## src/rtl/led7seg_scan_if.sv

```systemverilog
// rtl/led7seg_scan_if.sv - display bus between the register/data path and led7seg_scan
interface led7seg_scan_if #(
  parameter int DIGITS = 4
);
  logic                load;
  logic [4*DIGITS-1:0] data;
  logic [DIGITS-1:0]   dp;
  logic [DIGITS-1:0]   blank;
  logic [7:0]          LED;
  logic [DIGITS-1:0]   SA;
  logic                frame;

  modport master (output load, data, dp, blank, input LED, SA, frame);
  modport slave  (input load, data, dp, blank, output LED, SA, frame);
endinterface

```

## src/rtl/led7seg_scan.sv

```systemverilog
// rtl/led7seg_scan.sv - double-buffered multiplexed N-digit seven-segment scanner
// Optional leading-zero blanking: define LED7SEG_LZB_EN.
module led7seg_scan #(
  parameter int DIGITS  = 4,
  parameter int CLK_DIV = 50000
) (
  input  logic           clk,
  input  logic           rst_n,
  led7seg_scan_if.slave  bus
);
  localparam int CW = (CLK_DIV > 1) ? $clog2(CLK_DIV) : 1;
  localparam int IW = (DIGITS > 1) ? $clog2(DIGITS) : 1;
  localparam logic [CW-1:0] CNT_MAX = CW'(CLK_DIV - 1);
  localparam logic [IW-1:0] IDX_MAX = IW'(DIGITS - 1);

  logic [CW-1:0]       r_cnt;
  logic [IW-1:0]       r_idx;
  logic [4*DIGITS-1:0] r_pend_data, r_act_data;
  logic [DIGITS-1:0]   r_pend_dp, r_act_dp;
  logic [DIGITS-1:0]   r_pend_blank, r_act_blank;
  logic                r_pend_v;
  logic [7:0]          r_led;
  logic [DIGITS-1:0]   r_sa;
  logic                r_frame;

  logic                w_tick, w_wrap;
  logic [3:0]          w_nib;
  logic                w_dp_sel, w_blank_sel;
  logic [DIGITS-1:0]   w_sup;
  logic [DIGITS-1:0]   w_sa_nxt;
  logic [7:0]          w_led_nxt;

  function automatic logic [6:0] seg_decode(input logic [3:0] n);
    case (n)
      4'h0: seg_decode = 7'h3F;  4'h1: seg_decode = 7'h06;
      4'h2: seg_decode = 7'h5B;  4'h3: seg_decode = 7'h4F;
      4'h4: seg_decode = 7'h66;  4'h5: seg_decode = 7'h6D;
      4'h6: seg_decode = 7'h7D;  4'h7: seg_decode = 7'h07;
      4'h8: seg_decode = 7'h7F;  4'h9: seg_decode = 7'h6F;
      4'hA: seg_decode = 7'h77;  4'hB: seg_decode = 7'h7C;
      4'hC: seg_decode = 7'h39;  4'hD: seg_decode = 7'h5E;
      4'hE: seg_decode = 7'h79;  default: seg_decode = 7'h71;
    endcase
  endfunction

  assign w_tick = (r_cnt == CNT_MAX);
  assign w_wrap = w_tick && (r_idx == IDX_MAX);

`ifdef LED7SEG_LZB_EN
  logic w_lead;
  // Walk from the most significant digit; suppression stops at the first visible content.
  always_comb begin
    w_sup  = '0;
    w_lead = 1'b1;
    for (int i = DIGITS - 1; i >= 1; i--) begin
      if (w_lead && (r_act_data[4*i +: 4] == 4'h0) && !r_act_dp[i]) begin
        w_sup[i] = 1'b1;
      end else begin
        w_lead = 1'b0;
      end
    end
  end
`else
  assign w_sup = '0;
`endif

  always_comb begin
    w_nib       = 4'h0;
    w_dp_sel    = 1'b0;
    w_blank_sel = 1'b0;
    w_sa_nxt    = '0;
    for (int i = 0; i < DIGITS; i++) begin
      if (r_idx == IW'(i)) begin
        w_nib       = r_act_data[4*i +: 4];
        w_dp_sel    = r_act_dp[i];
        w_blank_sel = r_act_blank[i] | w_sup[i];
        // First cycle of each slot keeps all selects off so the segment change cannot ghost.
        w_sa_nxt[i] = (r_cnt != '0);
      end
    end
    w_led_nxt = w_blank_sel ? 8'h00 : {w_dp_sel, seg_decode(w_nib)};
  end

  always_ff @(posedge clk or negedge rst_n) begin
    if (!rst_n) begin
      r_cnt        <= '0;
      r_idx        <= '0;
      r_pend_data  <= '0;
      r_pend_dp    <= '0;
      r_pend_blank <= '0;
      r_pend_v     <= 1'b0;
      r_act_data   <= '0;
      r_act_dp     <= '0;
      r_act_blank  <= '0;
      r_led        <= 8'h00;
      r_sa         <= '0;
      r_frame      <= 1'b0;
    end else begin
      r_cnt   <= w_tick ? '0 : r_cnt + CW'(1);
      if (w_tick) begin
        r_idx <= (r_idx == IDX_MAX) ? '0 : r_idx + IW'(1);
      end
      if (bus.load && w_wrap) begin
        r_act_data  <= bus.data;
        r_act_dp    <= bus.dp;
        r_act_blank <= bus.blank;
        r_pend_v    <= 1'b0;
      end else if (bus.load) begin
        r_pend_data  <= bus.data;
        r_pend_dp    <= bus.dp;
        r_pend_blank <= bus.blank;
        r_pend_v     <= 1'b1;
      end else if (w_wrap && r_pend_v) begin
        r_act_data  <= r_pend_data;
        r_act_dp    <= r_pend_dp;
        r_act_blank <= r_pend_blank;
        r_pend_v    <= 1'b0;
      end
      r_led   <= w_led_nxt;
      r_sa    <= w_sa_nxt;
      r_frame <= w_wrap;
    end
  end

  assign bus.LED   = r_led;
  assign bus.SA    = r_sa;
  assign bus.frame = r_frame;
endmodule

```

## src/flat_wrapper.sv

```systemverilog
// flat-port wrapper written by rule: the top's interface ports become plain ports
module led7seg_scan_flat 
#(
  parameter int DIGITS  = 4,
  parameter int CLK_DIV = 50000
)
  (clk, rst_n, bus_load, bus_data, bus_dp, bus_blank, bus_LED, bus_SA, bus_frame);
  led7seg_scan_if #(.DIGITS(DIGITS)) bus_i ();
  input  logic clk;
  input  logic rst_n;
  input wire logic [$bits(bus_i.load)-1:0] bus_load;
  input wire logic [$bits(bus_i.data)-1:0] bus_data;
  input wire logic [$bits(bus_i.dp)-1:0] bus_dp;
  input wire logic [$bits(bus_i.blank)-1:0] bus_blank;
  output wire logic [$bits(bus_i.LED)-1:0] bus_LED;
  output wire logic [$bits(bus_i.SA)-1:0] bus_SA;
  output wire logic [$bits(bus_i.frame)-1:0] bus_frame;
  assign bus_i.load = bus_load;
  assign bus_i.data = bus_data;
  assign bus_i.dp = bus_dp;
  assign bus_i.blank = bus_blank;
  assign bus_LED = bus_i.LED;
  assign bus_SA = bus_i.SA;
  assign bus_frame = bus_i.frame;
  led7seg_scan #(.DIGITS(DIGITS), .CLK_DIV(CLK_DIV)) u_core (.clk(clk), .rst_n(rst_n), .bus(bus_i));
endmodule
```

## config.mk

```make
export PLATFORM = ihp-sg13g2
export DESIGN_NAME = led7seg_scan_flat
export DESIGN_NICKNAME = d
export VERILOG_FILES = /design/src/rtl/led7seg_scan_if.sv /design/src/rtl/led7seg_scan.sv /design/src/flat_wrapper.sv
export SDC_FILE = /design/constraint.sdc
export NUM_CORES = 1
export LEC_CHECK = 0
export ABC_AREA = 1
export BUFFER_PORTS_ARGS = -buffer_cell sg13g2_buf_4
export CORE_AREA = 20 20 128 131
export DETAILED_ROUTE_END_ITERATION = 6
export DIE_AREA = 0 0 148 151
export GPL_TIMING_DRIVEN = 0
export HOLD_SLACK_MARGIN = 0.1
export PLACE_DENSITY = 0.8
export SLEW_MARGIN = 20
export SYNTH_ARGS = -nofsm -noshare
export SYNTH_HDL_FRONTEND = slang
export SYNTH_SLANG_ARGS = --single-unit
```

## constraint.sdc

```tcl
create_clock -name clk -period 1.91 [get_ports clk]
set_input_delay 0.191 -clock clk [delete_from_list [all_inputs] [get_ports clk]]
set_output_delay 0.191 -clock clk [all_outputs]
set_load 0.02 [all_outputs]
```

## ihp-sg13g2_excerpts/config.mk

```make
# Excerpt of ihp-sg13g2/config.mk
# A value set with ?= is a default, which the design's own settings replace.
export DONT_USE_CELLS += \
sg13g2_lgcp_1 \
sg13g2_sighold \
sg13g2_slgcp_1 \
sg13g2_dfrbp_2
export CORE_MARGIN ?= 17.5
export PLACE_DENSITY ?= 0.65
export MIN_ROUTING_LAYER    ?= Metal2
export MAX_ROUTING_LAYER    ?= Metal5
```

## ihp-sg13g2_excerpts/tech.lef

```lef
# Excerpt of ihp-sg13g2/lef/sg13g2_tech.lef
LAYER Metal2
  TYPE ROUTING ;
  DIRECTION VERTICAL ;
  PITCH 0.48 ;
  WIDTH 0.20 ;
END Metal2
LAYER Metal3
  TYPE ROUTING ;
  DIRECTION HORIZONTAL ;
  PITCH 0.42 ;
  WIDTH 0.20 ;
END Metal3
LAYER Metal4
  TYPE ROUTING ;
  DIRECTION VERTICAL ;
  PITCH 0.48 ;
  WIDTH 0.20 ;
END Metal4
LAYER Metal5
  TYPE ROUTING ;
  DIRECTION HORIZONTAL ;
  PITCH 0.42 ;
  WIDTH 0.20 ;
END Metal5
# Excerpt of ihp-sg13g2/lef/sg13g2_stdcell.lef
SITE CoreSite
  CLASS CORE ;
  SIZE 0.48 BY 3.78 ;
END CoreSite
```

## ihp-sg13g2_excerpts/setRC.tcl

```tcl
# Excerpt of ihp-sg13g2/setRC.tcl
# Resistance in kohm and capacitance in pF, per um of wire. Final timing uses extracted values instead.
set_layer_rc -layer Metal2 -resistance 2.53519E-03 -capacitance 1.69121E-04
set_layer_rc -layer Metal3 -resistance 1.54329E-03 -capacitance 1.82832E-04
set_layer_rc -layer Metal4 -resistance 6.31424E-04 -capacitance 1.66454E-04
set_layer_rc -layer Metal5 -resistance 6.84051E-04 -capacitance 8.57431E-05
set_wire_rc -signal -resistance 2.07259E-03 -capacitance 1.73072E-04
set_wire_rc -clock -resistance 2.48603E-03 -capacitance 1.44812E-04
```

## ihp-sg13g2_excerpts/cells.lib

```liberty
/* Parts of the Liberty data used for synthesis and timing (excerpt, values as in the source).
   Cells: for some kinds of gate, the type with the most instances after synthesis of run 1. It also
   covers part of the worst setup path after synthesis of run 1. Some of that path's arcs have their
   delay table, with only the index points near the path's slews and loads. Everything else is left
   out. */
/* ihp-sg13g2/lib/sg13g2_stdcell_typ_1p20V_25C.lib */
library (sg13g2_stdcell_typ_1p20V_25C) {
  delay_model : table_lookup;
  capacitive_load_unit (1,pf);
  leakage_power_unit : "1pW";
  time_unit : "1ns";
  voltage_unit : "1V";
  nom_temperature : 25;
  nom_voltage : 1.2;
  operating_conditions (sg13g2_stdcell_typ_1p20V_25C) {
    process : 1;
    temperature : 25;
    voltage : 1.2;
  }
  lu_table_template (TIMING_DELAY_7x7ds1) {
    variable_1 : input_net_transition;
    variable_2 : total_output_net_capacitance;
  }
  cell (sg13g2_dfrbpq_1) {
    area : 48.9888;
    cell_leakage_power : 510.516;
    pin (Q) {
      direction : "output";
      function : "IQ";
      timing () {
        related_pin : "CLK";
        timing_sense : non_unate;
        timing_type : rising_edge;
        cell_rise (TIMING_DELAY_7x7ds1) {
          index_1 ("0.0186, 0.0966, 0.174");
          index_2 ("0.001, 0.0234, 0.039");
          values ( \
            "0.156312, 0.221556, 0.264872", \
            "0.193883, 0.259702, 0.303134", \
            "0.219552, 0.28525, 0.328671" \
          );
        }
      }
    }
    pin (CLK) {
      direction : "input";
      capacitance : 0.00276968;
    }
    pin (D) {
      direction : "input";
      capacitance : 0.00141962;
    }
    pin (RESET_B) {
      direction : "input";
      capacitance : 0.00508666;
    }
    ff (IQ,IQN) {
      clear : "RESET_B'";
      clocked_on : "CLK";
      next_state : "D";
    }
  }
  cell (sg13g2_nand2_1) {
    area : 7.2576;
    cell_leakage_power : 81.2456;
    pin (Y) {
      direction : "output";
      function : "!(A*B)";
    }
    pin (A) {
      direction : "input";
      capacitance : 0.00288593;
    }
    pin (B) {
      direction : "input";
      capacitance : 0.00297812;
    }
  }
  cell (sg13g2_nand2_2) {
    area : 10.8864;
    pin (Y) {
      direction : "output";
      function : "!(A*B)";
      timing () {
        related_pin : "A";
        timing_sense : negative_unate;
        timing_type : combinational;
        cell_fall (TIMING_DELAY_7x7ds1) {
          index_1 ("0.0966, 0.174, 0.3294");
          index_2 ("0.001, 0.0468");
          values ( \
            "0.0486642, 0.169885", \
            "0.0604594, 0.205843", \
            "0.0763355, 0.262417" \
          );
        }
      }
      timing () {
        related_pin : "B";
        timing_sense : negative_unate;
        timing_type : combinational;
        cell_fall (TIMING_DELAY_7x7ds1) {
          index_1 ("0.0186, 0.0966");
          index_2 ("0.001, 0.0468");
          values ( \
            "0.0335398, 0.133185", \
            "0.0573555, 0.170153" \
          );
        }
      }
    }
    pin (A) {
      direction : "input";
      capacitance : 0.00559162;
    }
    pin (B) {
      direction : "input";
      capacitance : 0.00571313;
    }
  }
  cell (sg13g2_nand3_1) {
    area : 9.072;
    pin (Y) {
      direction : "output";
      function : "!(A*B*C)";
      timing () {
        related_pin : "A";
        timing_sense : negative_unate;
        timing_type : combinational;
        cell_fall (TIMING_DELAY_7x7ds1) {
          index_1 ("0.0186, 0.0966, 0.174, 0.3294");
          index_2 ("0.001, 0.0234");
          values ( \
            "0.0439296, 0.180243", \
            "0.0694206, 0.217081", \
            "0.0856332, 0.252329", \
            "0.108146, 0.311207" \
          );
        }
      }
    }
    pin (A) {
      direction : "input";
      capacitance : 0.00287977;
    }
    pin (B) {
      direction : "input";
      capacitance : 0.00300949;
    }
    pin (C) {
      direction : "input";
      capacitance : 0.00297917;
    }
  }
  cell (sg13g2_nor2_1) {
    area : 7.2576;
    cell_leakage_power : 82.9235;
    pin (Y) {
      direction : "output";
      function : "!(A+B)";
    }
    pin (A) {
      direction : "input";
      capacitance : 0.00304068;
    }
    pin (B) {
      direction : "input";
      capacitance : 0.00291906;
    }
  }
  cell (sg13g2_nor2b_2) {
    area : 12.7008;
    pin (Y) {
      direction : "output";
      function : "!(A+!B_N)";
      timing () {
        related_pin : "B_N";
        timing_sense : positive_unate;
        timing_type : combinational;
        cell_rise (TIMING_DELAY_7x7ds1) {
          index_1 ("0.0186, 0.0966");
          index_2 ("0.001, 0.0468");
          values ( \
            "0.0785573, 0.213982", \
            "0.116584, 0.252127" \
          );
        }
      }
    }
    pin (A) {
      direction : "input";
      capacitance : 0.00567165;
    }
    pin (B_N) {
      direction : "input";
      capacitance : 0.00268047;
    }
  }
  cell (sg13g2_o21ai_1) {
    area : 9.072;
    cell_leakage_power : 126.64;
    pin (Y) {
      direction : "output";
      function : "!((A1+A2)*B1)";
    }
    pin (A1) {
      direction : "input";
      capacitance : 0.00337155;
    }
    pin (A2) {
      direction : "input";
      capacitance : 0.0033406;
    }
    pin (B1) {
      direction : "input";
      capacitance : 0.00320963;
    }
  }
}
```

; Use of the excerpt's cells after synthesis of run 1
[synth_cells_by_type]
columns = lib_cell, n, area_um2
row1 = dfrbpq_1, 80, 3919.1
row2 = o21ai_1, 64, 580.6
row3 = nand2_1, 49, 355.6
row4 = nor2_1, 47, 341.1
row5 = nand3_1, 8, 72.6
row6 = nand2_2, 2, 21.8
row7 = nor2b_2, 1, 12.7
row8 = other types (20), 125, 1279.0
row9 = total, 376, 6582.5

; Slew, load and delay along the worst setup path after synthesis of run 1
; No wires, ideal clock.
[synth_launch]
kind = register to register
launch_clock_arrival_ns = 0.0000
[synth_path_arcs]
columns = lib_cell, pins, edge_in_out, in_slew_ns, fanout, output_load_pF, arc_delay_ns, out_arrival_ns
row1 = dfrbpq_1, CLK to Q, rise to rise, 0.0000, 3, 0.0119, 0.1789, 0.1789
row2 = nand2_2, B to Y, rise to fall, 0.0588, 4, 0.0159, 0.0804, 0.2593
row3 = nor3_2, C to Y, fall to rise, 0.0627, 6, 0.0194, 0.1438, 0.4031
row4 = nand4_1, A to Y, rise to fall, 0.1593, 3, 0.0133, 0.2069, 0.6100
row5 = nor3_2, C to Y, fall to rise, 0.1930, 4, 0.0141, 0.1532, 0.7632
row6 = nand3_1, A to Y, rise to fall, 0.1454, 4, 0.0159, 0.1855, 0.9487
row7 = nor3_2, C to Y, fall to rise, 0.1658, 4, 0.0151, 0.1526, 1.1013
row8 = nand2_2, A to Y, rise to fall, 0.1475, 2, 0.0078, 0.0766, 1.1780
row9 = nand2b_2, B to Y, fall to rise, 0.0569, 1, 0.0027, 0.0322, 1.2102
row10 = nor2b_2, B_N to Y, rise to rise, 0.0252, 1, 0.0014, 0.0830, 1.2932
[synth_path_end]
arrival_ns = 1.2932
required_ns = 1.7909
path_slack_ns = 0.4977

==> out/qor.txt, run 1 <==
Metal3 wire length -> 4.80 mm
Yosys reg bits -> 80
Iter 0 DRT Violations -> 101
Worst Hold Launch -> u_core.r_cnt[0]
Arrival @ worst endpoint -> 2.07 ns
Via count -> 2934
Post-synth cell types -> 27
Post-CTS Repair Setup Buffers -> 0
Bufs and invs on worst path -> 3
Filler cell count -> 482
Post-Syn Nets -> 403
Vias per cell -> 6.09
Tap cells -> 0
Share of the synthesized area in the top cell type -> 59.5%
Rows -> 28
Synth Warn # -> 1
TNS Setup -> 0 ns
Remaining DRCs -> 0
Full die area -> 22300 um^2
Pins over their fanout limit -> 1
GRT Metal4 Usage -> 0.600%
Mapped Cells -> 376
CTS tree -> done
Setup CP Type -> reg -> reg
Root buffer cell -> buf_4
# nets final -> 511
Clock sink count -> 80
Routed WL -> 12.1 mm
Critical-path cell list -> nand2_2, nor3_2, nor2b_1, and2_1, nand2_1, a21oi_2, buf_1, buf_1, buf_1, o21ai_1, o21ai_1
Hold Path Stages -> 1
Die Ht -> 151 um
Failing checks -> max-fanout violations
Lkg Pwr -> 267 nW
Post-Syn Area -> 6580 um^2
Global route hottest layer -> Metal2
Sequential fraction of the synthesis area -> 59.5%
Detailed Routing Iterations Pass 1 -> 4
Dpl ws -> 0.0125 ns
Gr ovfl total -> 0
End of the worst hold path -> u_core.r_cnt[0]
Most used cell, CP -> buf_1
Worst min path class -> reg -> reg
R2R cell count -> 11
Gp weighted congestion -> 0.492
Final Skew -> 0.00223 ns
Achievable Freq -> 532 MHz
CP Launch Type -> flip-flop
CP Max Fanout -> 8
Worst-skew pair later-pin latency -> 0.33 ns
Port Buffers -> 39
Synthesized area per cell -> 17.5 um^2
Metal4 WL -> 551 um
Largest net degree at the start of global routing -> 17
Final Worst Setup Slack -> 0.0299 ns
Die width -> 148 um
IO Count -> 40
Initial antenna violation count -> 0
Vias in the first global route -> 3071
Share of layout cells above drive strength 1 -> 14.7%
Setup crit end kind -> flip-flop
Ant. Diodes -> 0
Final hold violations -> 0
Setup-failing EPs final -> 0
Largest stage delay, worst path -> 0.23 ns
Drt wl/cell -> 25.1 um
Worst reg-to-reg setup slack -> 0.03 ns
Routing usage on Metal2 -> 21.5%
Area Growth Syn to Fin -> 23.8%
Final ANT Viol Nets -> 0
WL Metal2 -> 6.73 mm
Metal3 Resource Use GR -> 10.9%
Min Tclk post-route -> 1.88 ns
Synth area leaders -> dfrbpq_1 (60%), o21ai_1 (8.8%), mux2_1 (6.1%)
Maxcap violations -> 0
Slew Viols, Final -> 0
Clock slew at reported path FFs -> 0.03 ns
Slew HR -> 85.8%
Bufs on Longest Clock Path -> 2
Slowest-stage cell, CP -> buf_1
Global-route wire length before repair -> 19.4 mm
CP delay by family, top -> simple AND/OR/NAND/NOR gates
GRT Overall Usage -> 7.87%
Status -> finished with violations
Area of the core -> 11400 um^2
DPL Wire Length -> 9.08 mm
Period utilization -> 98.4%
Cell taking the most area after synthesis -> dfrbpq_1
Slew of the pin with the lowest slew margin -> 0.355 ns
Req. time, crit path -> 2.10 ns
CTS H-tree depth -> 4
Initial Util -> 57.8%
Cts bufs inserted -> 17
Worst r2r src -> u_core.r_cnt[0]
Peak supply drop -> 4430 uV
Reg-to-Reg End -> u_core.r_act_data[9]
Pwr dens -> 426 nW/um^2
==> worst max path at each step <==
stage | from | to | slack [ns] | cells after the start
finish | u_core.r_cnt[0] | u_core.r_act_data[9] | 0.03 | 11
global route | u_core.r_cnt[0] | u_core.r_act_data[9] | -0.07 | 11
CTS | u_core.r_cnt[10] | u_core.r_pend_data[4] | 0.06 | 10
detailed placement | u_core.r_cnt[10] | u_core.r_pend_dp[2] | 0.01 | 10
global placement | u_core.r_cnt[10] | u_core.r_pend_blank[1] | 0.29 | 9
floorplan | u_core.r_cnt[0] | u_core.r_cnt[15] | 0.50 | 9
==> cell usage in the layout, fill, tap and decap left out, types with 16 or more instances in the layout <==
cell           synthesis  routed
dfrbpq_1              80      80
buf_8                  0      16
buf_4                  0      40
mux2_1                22      22
nand2_1               49      49
inv_1                 39      39
dlygate4sd3_1          0      25
nor2_1                47      47
o21ai_1               64      64
buf_1                 10      31
==> per-stage QoR <==
step           hold WS (ns)  instance area, um^2  util (%)  power, mW  instances
3_3_place_gp          0.258                 7150      62.8       2.41        415
3_5_place_dp          0.266                 7340      64.5       2.42        441
2_1_floorplan         0.249                 6580         -       2.35        376
4_1_cts               0.277                 8140      71.5       3.49        483
5_1_grt               0.306                 8150      71.6       3.56        482
6_report              0.272                 8150      71.6       3.47        482
==> registers in the layout, summed over array words and instances (netlist names), 2 cells and up <==
signal,cells
u_core.bus.LED,8
u_core.bus.SA,4
u_core.r_act_blank,4
u_core.r_act_data,16
u_core.r_act_dp,4
u_core.r_cnt,16
u_core.r_idx,2
u_core.r_pend_blank,4
u_core.r_pend_data,16
u_core.r_pend_dp,4
==> final cells by class <==
type,count,area (um^2),share of cell area (%)
Multi-Input combinational cell,245,2370,29.1
Buffer,11,83.5,1.02
Clock buffer,17,392,4.81
Inverter,39,212,2.61
Sequential cell,80,3920,48.1
Timing Repair Buffer,90,1170,14.4
==> power breakdown <==
group / switching (mW) / internal [mW]
registers: 0.0172 / 2.27
clock network: 0.408 / 0.631
logic: 0.0546 / 0.0876
total: 0.480 / 2.99
==> timing repair <==
item                                    4_1_cts  5_1_grt
hold buffers                                 25        0
endpoints found under the setup margin        1       34
gates resized for setup                       1        4
hold endpoints to repair                     46        0
==> worst reg2reg max path: cells and delay by family (launching register included) <==
kind	cells	stage delay [ns]
simple gates	5	0.62
buf+inv	3	0.55
compound gates	3	0.36
flops	1	0.20
==> Yosys cell counts (all sizes together) <==
library cell / count
a21oi: 11
a221oi: 2
a22oi: 4
and2: 1
and3: 1
buf: 12
dfrbpq: 80
inv: 39
mux2: 22
nand2: 51
nand2b: 5
nand3: 8
nand3b: 1
nand4: 2
nor2: 47
nor2b: 9
nor3: 7
nor4: 3
o21ai: 64
xnor2: 6
xor2: 1
==> cell families (layout without fill, tap and decap cells) <==
family          count (synthesis)  count (layout)  share of synthesized area, %
buf+inv                        51             157                          4.60
compound gates                 81              81                          11.5
simple gates                  135             135                          16.7
mux                            22              22                          6.06
flops                          80              80                          59.5
xor+xnor                        7               7                          1.54
==> per-layer routing <==
| metal | vias to the layer above | share of wire, % |
|---|---|---|
| Metal1 | 1524 | - |
| Metal2 | 1325 | 56 |
| Metal3 | 82 | 40 |
| Metal4 | 3 | 4.6 |
| Metal5 | - | 0.074 |
(Power assumes the default switching activity.)
==> run 2, diff against run 1 <==
Settings changed: PLACE_DENSITY 0.8 to 0.84.
==> run 2 against run 1 <==
  * The run still ends with max-fanout violations unresolved
  * Worst setup slack better by 0.12 ns
  * Die area unchanged
  * Register-to-register slack better by 0.12 ns
  * Fmax grew 6.7%
  * Wire length down 0.69%
  * Core utilization is 0.14 points lower
  * Final cell count fell by 0.21%
  * Highest routed layer is now Metal4
  * Clock skew rose by 0.00094 ns
  * Via count grew 2.5%
  * Largest cell class unchanged
  * First-iteration DRC count rose by 120%
  * Sequential share of layout area is 0.097 points higher
  * Worst hold slack got worse by 0.042 ns
==> out/qor.txt, run 2 (synthesized netlist as in run 1, its figures left out) <==
Pins over their fanout limit -> 1 (unchanged)
GRT Metal4 Usage -> 0% (was 0.600%)
Vias in the first global route -> 3040 (was 3071)
Drt wl/cell -> 25.0 um (was 25.1 um)
Routing usage on Metal2 -> 22.2% (was 21.5%)
Clock sink count -> 80 (unchanged)
TNS Setup -> 0 ns (unchanged)
GRT Overall Usage -> 7.86% (was 7.87%)
Initial Util -> 57.8% (unchanged)
Largest stage delay, worst path -> 0.21 ns (was 0.23 ns)
Biggest regs -> u_core.r_act_data (16), u_core.r_cnt (16), u_core.r_pend_data (16) (unchanged)
Die width -> 148 um (unchanged)
Failing checks -> max-fanout violations (unchanged)
Rows -> 28 (unchanged)
Worst hold margin -> 0.229 ns (was 0.272 ns)
Worst-skew pair later-pin latency -> 0.34 ns (was 0.33 ns)
Period utilization -> 92.3% (was 98.4%)
Via count -> 3006 (was 2934)
Die Ht -> 151 um (unchanged)
Iter 0 DRT Violations -> 220 (was 101)
Area Growth Syn to Fin -> 23.5% (was 23.8%)
Lkg Pwr -> 267 nW (about the same)
Multi-input logic area -> 2360 um^2 (was 2370 um^2)
Ant. Diodes -> 0 (unchanged)
FF+latch area -> 3920 um^2 (unchanged)
# nets final -> 510 (was 511)
CTS H-tree depth -> 4 (unchanged)
CP Launch Type -> flip-flop (unchanged)
CTS tree -> done (unchanged)
Vias per cell -> 6.25 (was 6.09)
Min Tclk post-route -> 1.76 ns (was 1.88 ns)
Setup crit end kind -> flip-flop (unchanged)
CP Max Fanout -> 8 (unchanged)
Tap cells -> 0 (unchanged)
Worst r2r src -> u_core.r_cnt[0] (unchanged)
Filler cell count -> 487 (was 482)
Detailed Routing Iterations Pass 1 -> 4 (unchanged)
Metal3 Resource Use GR -> 10.8% (was 10.9%)
Most common cell after layout, fill and taps aside -> dfrbpq_1 (unchanged)
Achievable Freq -> 568 MHz (was 532 MHz)
Setup CP Type -> reg -> reg (unchanged)
Clock slew at reported path FFs -> 0.03 ns (about the same)
Slew of the pin with the lowest slew margin -> 0.385 ns (was 0.355 ns)
Gp weighted congestion -> 0.486 (was 0.492)
Routed WL -> 12.0 mm (was 12.1 mm)
Final hold violations -> 0 (unchanged)
Root buffer cell -> buf_4 (unchanged)
Critical-path cell list -> nand2_2, nor3_2, nor2b_1, and2_1, nand3_1, buf_1, inv_1, buf_1, buf_2, o21ai_1, o21ai_1 (was nand2_2, nor3_2, nor2b_1, and2_1, nand2_1, a21oi_2, buf_1, buf_1, buf_1, o21ai_1, o21ai_1)
Global route hottest layer -> Metal2 (unchanged)
Crit. Startpoint -> u_core.r_cnt[0] (unchanged)
Peak supply drop -> 5500 uV (was 4430 uV)
Initial antenna violation count -> 0 (unchanged)
Area of the core -> 11400 um^2 (unchanged)
Setup-failing EPs final -> 0 (unchanged)
Largest net degree at the start of global routing -> 17 (unchanged)
Gr ovfl total -> 0 (unchanged)
Final Skew -> 0.00317 ns (was 0.00223 ns)
Bufs and invs on worst path -> 4 (was 3)
Maxcap violations -> 0 (unchanged)
Bufs on Longest Clock Path -> 2 (unchanged)
Share of layout cells above drive strength 1 -> 14.8% (was 14.7%)
IO Count -> 40 (unchanged)
Arrival @ worst endpoint -> 1.96 ns (was 2.07 ns)
Cts bufs inserted -> 17 (unchanged)
Most frequent cells in the layout -> dfrbpq_1 (80), o21ai_1 (64), nand2_1 (49), nor2_1 (47), buf_4 (40) (unchanged)
Worst min path class -> in -> async (was reg -> reg)
DPL Wire Length -> 8.73 mm (was 9.08 mm)
Full die area -> 22300 um^2 (unchanged)
Port Buffers -> 39 (unchanged)
Slew HR -> 84.6% (was 85.8%)
RSZ-0062 raised after global routing -> false
Slew Viols, Final -> 0 (unchanged)
Global-route wire length before repair -> 19.3 mm (was 19.4 mm)
Slowest-stage cell, CP -> dfrbpq_1 (was buf_1)
Final ANT Viol Nets -> 0 (unchanged)
CP delay by family, top -> simple AND/OR/NAND/NOR gates (unchanged)
Pwr dens -> 427 nW/um^2 (was 426 nW/um^2)
Req. time, crit path -> 2.11 ns (was 2.10 ns)
Status -> finished with violations (unchanged)
Remaining DRCs -> 0 (unchanged)
## run 2: changes by cell type in the layout (fill, tap and decap cells not counted)
cell,previous run,this run
nor4_2,1,0
buf_2,6,7
buf_1,31,29
nor4_1,2,3
## run 2: cell type report
| cell class | count | area share (%) |
|---|---|---|
| repair buffers | 89 | 14.3 |
| multi-input cells | 245 | 29.0 |
| plain buffers | 11 | 1.03 |
| flip-flops and latches | 80 | 48.2 |
| inverters | 39 | 2.61 |
| clock buffers | 17 | 4.82 |
## run 2: worst register-to-register path, delay by kind of cell, from the launching register on
kind / cells / stage delay, ns
buffers and inverters: 4 / 0.59
AND/OR/NAND/NOR: 5 / 0.62
AO/OA/AOI/OAI: 2 / 0.21
flip-flops: 1 / 0.21
## run 2: per-stage QoR
stage / utilization, % / power (mW) / area, um^2 / worst slack [ns] / instances
4_1_cts: 71.4 / 3.49 / 8130 / 0.0693 / 482
6_report: 71.5 / 3.47 / 8130 / 0.148 / 481
5_1_grt: 71.5 / 3.56 / 8130 / 0.00113 / 481
3_5_place_dp: 64.4 / 2.42 / 7330 / 0.0780 / 440
3_3_place_gp: 62.8 / 2.41 / 7150 / 0.300 / 415
2_1_floorplan: - / 2.35 / 6580 / 0.498 / 376
## run 2: metal layers
layer / share of wire [%] / routed length (um)
Metal2: 56 / 6670
Metal5: 0 / 0
Metal3: 39 / 4730
Metal4: 5.1 / 612
## run 2: where the power goes
group / internal (mW) / total (mW) / switching, mW
Clock: 0.631 / 1.04 / 0.406
Sequential: 2.27 / 2.29 / 0.0178
Combinational: 0.0873 / 0.141 / 0.0539
Total: 2.99 / 3.47 / 0.478
## run 2: path summary, 6_finish.rpt
path | slack, ns | end | cells past startpoint
hold reg to reg | 0.27 | u_core.r_cnt[0] | 1
setup / recovery | 0.15 | u_core.r_act_data[2] | 11
min in group clk | 0.27 | u_core.r_cnt[0] | 1
hold / removal | 0.23 | u_core.bus.LED[6] | 2
max in group asynchronous | 1.13 | u_core.bus.SA[0] | 4
setup reg to reg | 0.15 | u_core.r_act_data[2] | 11
## run 2: what timing repair did
item,in CTS,in global routing
hold buffers,25,0
endpoints found under the hold margin,46,0
setup buffers,0,0
setup endpoints to repair,0,29
gates resized for setup,0,5
